## src/rtl/hazard_unit_if.sv

```systemverilog
// rtl/hazard_unit_if.sv - pipeline-to-hazard-unit signal bundle.
// master = pipeline datapath side, slave = hazard_unit side.
interface hazard_unit_if;
  logic [31:0] InstrD;
  logic [4:0]  Rs1E;
  logic [4:0]  Rs2E;
  logic [4:0]  RdE;
  logic [1:0]  ResultSrcE;
  logic        PCSrcE;
  logic [4:0]  RdM;
  logic        RegWriteM;
  logic [4:0]  RdW;
  logic        RegWriteW;
  logic [1:0]  ForwardAE;
  logic [1:0]  ForwardBE;
  logic        StallF;
  logic        StallD;
  logic        FlushD;
  logic        FlushE;
  logic [1:0]  perf_sel;
  logic        perf_clr;
  logic [31:0] perf_data;

  modport master (
    output InstrD, Rs1E, Rs2E, RdE, ResultSrcE, PCSrcE,
    output RdM, RegWriteM, RdW, RegWriteW, perf_sel, perf_clr,
    input  ForwardAE, ForwardBE, StallF, StallD, FlushD, FlushE, perf_data
  );

  modport slave (
    input  InstrD, Rs1E, Rs2E, RdE, ResultSrcE, PCSrcE,
    input  RdM, RegWriteM, RdW, RegWriteW, perf_sel, perf_clr,
    output ForwardAE, ForwardBE, StallF, StallD, FlushD, FlushE, perf_data
  );
endinterface

```

## src/rtl/hazard_unit.sv

```systemverilog
// rtl/hazard_unit.sv - forwarding, load-use stall and branch flush control.
// Optional performance counters are built when HAZARD_PERF_CNT_EN is defined.
module hazard_unit (
  input  logic        clk,
  input  logic        reset,
  hazard_unit_if.slave hz
);

  typedef enum logic {ST_BOOT = 1'b0, ST_RUN = 1'b1} state_t;

  state_t      r_state;
  state_t      w_state_nxt;
  logic [4:0]  w_rs1d;
  logic [4:0]  w_rs2d;
  logic        w_lw_stall;
  logic        w_run;
  logic [1:0]  w_fwd_a;
  logic [1:0]  w_fwd_b;
  logic [31:0] w_perf_data;
  logic        w_unused;

  function automatic logic [1:0] fwd_sel(input logic [4:0] rs,
                                         input logic       wr_m, input logic [4:0] rd_m,
                                         input logic       wr_w, input logic [4:0] rd_w);
    if (wr_m && (rd_m != 5'd0) && (rd_m == rs))
      return 2'b10;
    else if (wr_w && (rd_w != 5'd0) && (rd_w == rs))
      return 2'b01;
    else
      return 2'b00;
  endfunction

  assign w_rs1d     = hz.InstrD[19:15];
  assign w_rs2d     = hz.InstrD[24:20];
  assign w_lw_stall = (hz.ResultSrcE == 2'b01) && (hz.RdE != 5'd0) &&
                      ((hz.RdE == w_rs1d) || (hz.RdE == w_rs2d));
  assign w_fwd_a    = fwd_sel(hz.Rs1E, hz.RegWriteM, hz.RdM, hz.RegWriteW, hz.RdW);
  assign w_fwd_b    = fwd_sel(hz.Rs2E, hz.RegWriteM, hz.RdM, hz.RegWriteW, hz.RdW);
  // Reset is folded in combinationally so a reset mid-stall releases the stall at once.
  assign w_run      = (r_state == ST_RUN) && !reset;

  always_ff @(posedge clk) begin
    if (reset)
      r_state <= ST_BOOT;
    else
      r_state <= w_state_nxt;
  end

  always_comb begin
    w_state_nxt  = r_state;
    hz.ForwardAE = 2'b00;
    hz.ForwardBE = 2'b00;
    hz.StallF    = 1'b0;
    hz.StallD    = 1'b0;
    hz.FlushD    = 1'b1;
    hz.FlushE    = 1'b1;
    case (r_state)
      ST_BOOT: w_state_nxt = ST_RUN;
      ST_RUN:  w_state_nxt = ST_RUN;
      default: w_state_nxt = ST_BOOT;
    endcase
    if (w_run) begin
      hz.ForwardAE = w_fwd_a;
      hz.ForwardBE = w_fwd_b;
      hz.StallF    = w_lw_stall;
      hz.StallD    = w_lw_stall;
      hz.FlushD    = hz.PCSrcE;
      hz.FlushE    = w_lw_stall | hz.PCSrcE;
    end
  end

`ifdef HAZARD_PERF_CNT_EN
  logic [31:0] r_cycles;
  logic [31:0] r_stalls;
  logic [31:0] r_flushes;

  function automatic logic [31:0] sat_inc(input logic [31:0] v);
    return (v == 32'hFFFF_FFFF) ? v : v + 32'd1;
  endfunction

  always_ff @(posedge clk) begin
    if (reset || hz.perf_clr) begin
      r_cycles  <= '0;
      r_stalls  <= '0;
      r_flushes <= '0;
    end else if (r_state == ST_RUN) begin
      r_cycles <= sat_inc(r_cycles);
      if (w_lw_stall)
        r_stalls <= sat_inc(r_stalls);
      if (hz.PCSrcE)
        r_flushes <= sat_inc(r_flushes);
    end
  end

  always_comb begin
    w_perf_data = '0;
    if (!reset) begin
      case (hz.perf_sel)
        2'b00:   w_perf_data = r_cycles;
        2'b01:   w_perf_data = r_stalls;
        2'b10:   w_perf_data = r_flushes;
        default: w_perf_data = '0;
      endcase
    end
  end

  assign w_unused = ^{hz.InstrD[31:25], hz.InstrD[14:0]};
`else
  assign w_perf_data = '0;
  assign w_unused    = ^{hz.InstrD[31:25], hz.InstrD[14:0], hz.perf_sel, hz.perf_clr};
`endif

  assign hz.perf_data = w_perf_data;

endmodule

```

## src/flat_wrapper.sv

```systemverilog
// flat-port wrapper written by rule: the top's interface ports become plain ports
module hazard_unit_flat 
  (clk, reset, hz_InstrD, hz_Rs1E, hz_Rs2E, hz_RdE, hz_ResultSrcE, hz_PCSrcE, hz_RdM, hz_RegWriteM, hz_RdW, hz_RegWriteW, hz_perf_sel, hz_perf_clr, hz_ForwardAE, hz_ForwardBE, hz_StallF, hz_StallD, hz_FlushD, hz_FlushE, hz_perf_data);
  hazard_unit_if hz_i ();
  input  logic clk;
  input  logic reset;
  input wire logic [$bits(hz_i.InstrD)-1:0] hz_InstrD;
  input wire logic [$bits(hz_i.Rs1E)-1:0] hz_Rs1E;
  input wire logic [$bits(hz_i.Rs2E)-1:0] hz_Rs2E;
  input wire logic [$bits(hz_i.RdE)-1:0] hz_RdE;
  input wire logic [$bits(hz_i.ResultSrcE)-1:0] hz_ResultSrcE;
  input wire logic [$bits(hz_i.PCSrcE)-1:0] hz_PCSrcE;
  input wire logic [$bits(hz_i.RdM)-1:0] hz_RdM;
  input wire logic [$bits(hz_i.RegWriteM)-1:0] hz_RegWriteM;
  input wire logic [$bits(hz_i.RdW)-1:0] hz_RdW;
  input wire logic [$bits(hz_i.RegWriteW)-1:0] hz_RegWriteW;
  input wire logic [$bits(hz_i.perf_sel)-1:0] hz_perf_sel;
  input wire logic [$bits(hz_i.perf_clr)-1:0] hz_perf_clr;
  output wire logic [$bits(hz_i.ForwardAE)-1:0] hz_ForwardAE;
  output wire logic [$bits(hz_i.ForwardBE)-1:0] hz_ForwardBE;
  output wire logic [$bits(hz_i.StallF)-1:0] hz_StallF;
  output wire logic [$bits(hz_i.StallD)-1:0] hz_StallD;
  output wire logic [$bits(hz_i.FlushD)-1:0] hz_FlushD;
  output wire logic [$bits(hz_i.FlushE)-1:0] hz_FlushE;
  output wire logic [$bits(hz_i.perf_data)-1:0] hz_perf_data;
  assign hz_i.InstrD = hz_InstrD;
  assign hz_i.Rs1E = hz_Rs1E;
  assign hz_i.Rs2E = hz_Rs2E;
  assign hz_i.RdE = hz_RdE;
  assign hz_i.ResultSrcE = hz_ResultSrcE;
  assign hz_i.PCSrcE = hz_PCSrcE;
  assign hz_i.RdM = hz_RdM;
  assign hz_i.RegWriteM = hz_RegWriteM;
  assign hz_i.RdW = hz_RdW;
  assign hz_i.RegWriteW = hz_RegWriteW;
  assign hz_i.perf_sel = hz_perf_sel;
  assign hz_i.perf_clr = hz_perf_clr;
  assign hz_ForwardAE = hz_i.ForwardAE;
  assign hz_ForwardBE = hz_i.ForwardBE;
  assign hz_StallF = hz_i.StallF;
  assign hz_StallD = hz_i.StallD;
  assign hz_FlushD = hz_i.FlushD;
  assign hz_FlushE = hz_i.FlushE;
  assign hz_perf_data = hz_i.perf_data;
  hazard_unit u_core (.clk(clk), .reset(reset), .hz(hz_i));
endmodule
```

## config.mk

```make
export PLATFORM = asap7
export DESIGN_NAME = hazard_unit_flat
export DESIGN_NICKNAME = d
export VERILOG_FILES = /design/src/rtl/hazard_unit_if.sv /design/src/rtl/hazard_unit.sv /design/src/flat_wrapper.sv
export SDC_FILE = /design/constraint.sdc
export NUM_CORES = 1
export LEC_CHECK = 0
export ABC_AREA = 1
export BUFFER_PORTS_ARGS = -buffer_cell BUFx2_ASAP7_75t_R
export CAP_MARGIN = 5
export CORE_MARGIN = 0.5
export CORE_UTILIZATION = 34
export CORNER = TC
export CTS_BUF_LIST = BUFx4_ASAP7_75t_R BUFx8_ASAP7_75t_R
export DETAILED_ROUTE_END_ITERATION = 12
export PLACE_DENSITY_LB_ADDON = 0.08
export REMOVE_ABC_BUFFERS = 1
export SETUP_SLACK_MARGIN = 30.0
export SYNTH_ARGS = -nofsm -noshare
export SYNTH_HDL_FRONTEND = slang
export SYNTH_SLANG_ARGS = --single-unit
export TNS_END_PERCENT = 10
```

## constraint.sdc

```tcl
# times in ps, capacitances in fF
create_clock -name clk -period 163 [get_ports clk]
set_clock_uncertainty 15 [all_clocks]
set_input_delay 16.3 -clock clk [delete_from_list [all_inputs] [get_ports clk]]
set_output_delay 16.3 -clock clk [all_outputs]
set_load 3 [all_outputs]
```

==> results_dict.tcl, run 1 <==
set metrics [dict create \
    status "finished, violations left" \
    failed_checks "negative setup slack" \
    fin_ws_ps -33.69 \
    route.m4.wl_um 20 \
    nature_of_the_critical_path_endpoint "primary output" \
    period_share 1.207 \
    detail_route.first_pass.iterations 2 \
    power_leakage_nw 12.31 \
    finalPower_mw 0.1111 \
    route.final.wire_length_um 216 \
    fmax_mhz 5084 \
    grt_pass1_vias 1036 \
    fp.dieW_um 7.149 \
    multiInputGateArea_um2 9.725 \
    drt_first_iter_violations 4 \
    grt_pass1_wl_um 352 \
    regMostFlops "u_core.r_state" \
    slew_headroom 0.8715 \
    power.density_cell_area_nw_per_um2 6432 \
    fp-row-count 22 \
    vdd_drop_max_mv 1.225 \
    data_arrival_time_at_the_worst_slack_endpoint_ps 165 \
    placed_area_um2 17.10 \
    synth-seq-area-share 0.02268 \
    hold_path.class "input port to register" \
    flip_flop_count_of_the_largest_register_all_copies_and_words_added 1 \
    placeable_core_area_um2 36.25 \
    drc 0 \
    grt_overflow 0 \
    final_layout_size_suffix_gt1_frac 0.5357 \
    crit_type "register to primary output" \
    fin_area_um2 17.28 \
    floorplan.die.height_um 7.149 \
    worstPathMaxFanout 3 \
    fin_nets 237 \
    critical_path.most_common_cell "NOR2x2" \
    io_buffer_count 49 \
    gpl.final_weighted_congestion 0.5157 \
    post_cts_hold_buffer_count 0 \
    antenna_cells 0 \
    preCtsSetupSlack_ps -39.99 \
    wl_per_cell_um 1.019 \
    syn_area_um2 12.86 \
    dp_hpwl_um 221.2 \
    io_pins 107 \
    slew_violations 0 \
    final-setup-viol-count 8 \
    final_common_cell "BUFx2" \
    worst_pin_slew_ps 41.11 \
    register_area_um2 0.2916 \
    yosysUniqueCellTypes 27 \
    cts.clk_slew.worst_paths_ps 0.2 \
    rsz0062_at_grt "true" \
    num_vias 958 \
    post-route-min-period_ps 196.7 \
    synth-warning-count 1 \
    postSynthCellCount 116 \
    report.final.hold_viol_count 0 \
    critical_path.slowest_cell "DFFHQNx1" \
    timing.max_cap.violations 0 \
    critical_path.startpoint_type "register" \
    route.m3.wl_um 91 \
    whs_ps 17.15 \
    postSynthRegisterBits 1 \
    global_route_total_usage_across_every_layer 0.05200 \
    worst-endpoint-required_ps 132 \
    grt_start_max_net_pins 5 \
    layout_common_cells "BUFx2, TIELOx1, XNOR2x2" \
    n_fill_cell 215 \
    cpPeakStageDelay_ps 54 \
    antenna_violating_nets_remaining 0 \
    final_core_util 0.4767 \
    post_synth.cell_area_avg_um2 0.1109 \
    initial_core_util 0.3548 \
    p_r_area_growth_vs_syn_pct 34.35 \
    crit_chain "NOR2x2 -> INVx2 -> AO21x1 -> NOR2x1 -> NAND3x1 -> NOR2x2 -> BUFx6f" \
    route.detailed.vias_per_inst 4.519 \
    largest_registers_in_the_final_layout "u_core.r_state x1" \
    fp.dieArea_um2 51.11 \
    m2_length_um 86 \
]
[report_power, final]
part / switching (mW) / leakage (nW) / internal [mW] / total [mW]
clock: 0 / 0 / 0 / 0
sequential: 0.000316 / 0.230 / 0.00752 / 0.00784
combinational: 0.0543 / 12.1 / 0.0490 / 0.103
[per-layer routing]
| metal | part of all wire | GRT usage |
|---|---|---|
| M5 | 0.079 | 0.01689 |
| M7 | 0 | 0 |
| M2 | 0.40 | 0.1162 |
| M3 | 0.42 | 0.1011 |
| M6 | 0 | 0 |
| M4 | 0.093 | 0.01841 |
[worst max-delay path, delay by kind of cell (launching register included)]
family | cells | cell delay [ps]
buffers and inverters | 2 | 31
and+or+nand+nor | 4 | 61
AOI/OAI and AO/OA | 1 | 18
DFF | 1 | 54
[synthesized netlist by cell type]
cell       n  area [µm²]
AND3x1     2      0.1750
OA21x2     1      0.1021
AND2x2     1     0.08748
NOR3x1     3      0.4811
OAI22x1    1      0.1458
NAND2x2    2      0.2916
INVx2      1     0.05832
NOR3x2     1      0.2916
AND2x4     1      0.1458
OAI21x1    2      0.2333
AOI21x1    2      0.2333
DFFHQNx1   1      0.2916
XOR2x2     7       1.123
XNOR2x2   15       2.406
INVx1      9      0.3937
AO21x1     1     0.08748
NAND3x1    4      0.6415
NAND2x1    7      0.6124
XNOR2x1    5      0.8748
OR3x1      2      0.1750
AND3x2     1      0.1021
NOR2x1     8      0.6998
BUFx2     33       2.406
NOR2x2     2      0.2916
TIELOx1    1     0.04374
OR2x2      2      0.1750
NAND3x2    1      0.2916
[final cells by class]
type                            count  area share
Tap cell                           44     0.07426
Timing Repair Buffer               54      0.2388
Sequential cell                     1     0.01688
Tie cell                           32     0.08101
Multi-Input combinational cell     71      0.5629
Inverter                           10     0.02616
[through the flow]
step	cells	TNS [ps]
after global routing	212	-253.7
final	212	-205.7
after floorplan	114	-38.79
after global placement	212	-219.7
after CTS	212	-216.1
after detailed placement	212	-230.1
[worst paths after layout]
path,depth (start not counted),slack (ps),to,start
max,7,-34,hz_ForwardBE[0],u_core.r_state$_DFF_P_
min,2,17,u_core.r_state$_DFF_P_,reset
[kinds of logic (layout without fill, tap and decap cells)]
kind of cell	Yosys count	count (layout)	synth area share
other	1	32	0.003401
DFF	1	1	0.02268
buffers and inverters	43	64	0.2222
AOI/OAI and AO/OA	7	7	0.06236
and+or+nand+nor	37	37	0.3469
xor gates and xnor gates	27	27	0.3424
[repair_timing]
action / 4_1_cts / 5_1_grt
gates resized for setup: 4 / 2
setup buffers: 0 / 0
setup endpoints to repair: 8 / 8
endpoints found under the hold margin: 0 / 0
pin swaps: 5 / 1
Note: power is estimated with default switching activity, not from simulation.
==> run 2: changes to the inputs <==
- BUFFER_PORTS_ARGS: -buffer_cell BUFx2_ASAP7_75t_R -> not set
- CORE_UTILIZATION: 34 -> 35
- DONT_BUFFER_PORTS: not set -> 1
- SETUP_SLACK_MARGIN: 30.0 -> 10.0
==> run 2 against run 1 <==
The run still ends with negative setup slack unresolved. Highest routed layer unchanged. Critical path depth fell by 1. Die area shrank 2.4%. Critical endpoint unchanged. Largest cell class unchanged. Design area down 21%.
==> results_dict.tcl, run 2 (synthesized netlist as in run 1, its figures left out) <==
set metrics [dict create \
    fp-row-count 22 \
    flip_flop_count_of_the_largest_register_all_copies_and_words_added 1 \
    rsz0062_at_grt "true" \
    slew_violations 0 \
    vdd_drop_max_mv 0.9483 \
    route.detailed.vias_per_inst 4.665 \
    antenna_cells 0 \
    grt_pass1_wl_um 340 \
    final-setup-viol-count 4 \
    hold_path.class "input port to register" \
    worst-endpoint-required_ps 132 \
    route.final.wire_length_um 211 \
    register_area_um2 0.2916 \
    fin_area_um2 13.57 \
    nature_of_the_critical_path_endpoint "primary output" \
    internal_power_mw 0.04235 \
    grt_overflow 0 \
    drt_first_iter_violations 4 \
    fin_ws_ps -20.88 \
    comb_power_share 0.907 \
    regMostFlops "u_core.r_state" \
    crit_type "register to primary output" \
    floorplan.die.height_um 7.061 \
    io_buffer_count 0 \
    route.m4.wl_um 36 \
    failed_checks "negative setup slack" \
    power_switching_share 0.4934 \
    power_switching_mw 0.04125 \
    fin_nets 186 \
    gpl.final_weighted_congestion 0.5214 \
    route.m3.wl_um 72 \
    fp.dieArea_um2 49.86 \
    initial_core_util 0.3612 \
    grt_pass1_vias 815 \
    worstPathMaxFanout 3 \
    post-route-min-period_ps 183.9 \
    placed_area_um2 13.27 \
    largest_registers_in_the_final_layout "u_core.r_state x1" \
    cts.clk_slew.worst_paths_ps 0.3 \
    final_common_cell "TIELOx1" \
    n_fill_cell 194 \
    m2_length_um 87 \
    fin_tns_setup_ps -35.83 \
    dp_hpwl_um 209.3 \
    power.density_cell_area_nw_per_um2 6159 \
    fmax_mhz 5438 \
    p_r_area_growth_vs_syn_pct 5.552 \
    critical_path.startpoint_type "register" \
    worst_pin_slew_ps 41.74 \
    timing.max_cap.violations 0 \
    status "finished, violations left" \
    data_arrival_time_at_the_worst_slack_endpoint_ps 153 \
    final_core_util 0.3812 \
    min-delay-start "reset" \
    report.final.hold_viol_count 0 \
    grt_start_max_net_pins 5 \
    fp.dieW_um 7.061 \
    critPathLaunch "u_core.r_state$_DFF_P_" \
    multiInputGateArea_um2 9.885 \
    num_vias 751 \
    final_layout_size_suffix_gt1_frac 0.3504 \
    power_leakage_nw 8.035 \
    post_cts_setup_driven_buffer_insertion_count 0 \
    layout_common_cells "TIELOx1, XNOR2x2, INVx1" \
    slew_headroom 0.8696 \
    antenna_violating_nets_remaining 0 \
    global_route_total_usage_across_every_layer 0.05167 \
    wl_per_cell_um 1.311 \
    period_share 1.128 \
    drc 0 \
    detail_route.first_pass.iterations 3 \
    placeable_core_area_um2 35.60 \
    io_pins 107 \
    sequentialPowerShare 0.093 \
    power.clock.fraction 0 \
]
-- run 2: changes by cell type in the layout (fill, tap and decap cells not counted), sizes merged --
cell,delta
BUF,-51
-- run 2: power by group through the flow --
stage          combinational [mW]  clock (mW)  sequential [mW]
2_1_floorplan              0.0707           0          0.00781
3_3_place_gp               0.0743           0          0.00782
3_5_place_dp               0.0744           0          0.00782
4_1_cts                    0.0758           0          0.00782
5_1_grt                    0.0791           0          0.00783
6_report                   0.0758           0          0.00781
-- run 2: worst paths after layout --
path | cells after the start | endpoint | slack [ps]
max | 6 | hz_ForwardBE[0] | -21
min | 2 | u_core.r_state$_DFF_P_ | 12
-- run 2: metrics by stage --
| stage | std cells | setup slack (ps) | power [mW] | hold slack, ps |
|---|---|---|---|---|
| floorplan | 114 | -24.83 | 0.07848 | -4.897 |
| global placement | 160 | -19.71 | 0.08210 | -4.353 |
| detailed placement | 160 | -22.05 | 0.08223 | -4.197 |
| CTS | 161 | -22.28 | 0.08361 | 12.30 |
| global route | 161 | -28.18 | 0.08696 | 12.54 |
| finish | 161 | -20.88 | 0.08360 | 11.81 |
-- run 2: area by class of cell --
class | instances | share of cell area
Multi-Input combinational cell | 71 | 0.7282
Tie cell | 32 | 0.1031
Tap cell | 44 | 0.09452
Inverter | 10 | 0.03437
Sequential cell | 1 | 0.02148
Timing Repair Buffer | 3 | 0.01826
-- run 2: critical path, stage by stage (launching register included) --
cell      delay (ps)
DFFHQNx1          53
NOR2x2            17
INVx2             13
AO21x1            19
NOR2x1            13
NAND3x1           20
NOR2x2            18
-- run 2: metal layers --
metal | part of all wire | global-route usage | up-vias
M3 | 0.34 | 0.08882 | 95
M1 | - | - | 287
M5 | 0.071 | 0.009874 | 0
M6 | 0 | 0 | 0
M4 | 0.17 | 0.03041 | 28
M7 | 0 | 0 | -
M2 | 0.41 | 0.1247 | 341
-- run 2: timing repair --
item	CTS	global route
gates resized for setup	4	0
pin swaps	9	4
hold buffers	1	0
endpoints found under the hold margin	1	0
endpoints found under the setup margin	7	8
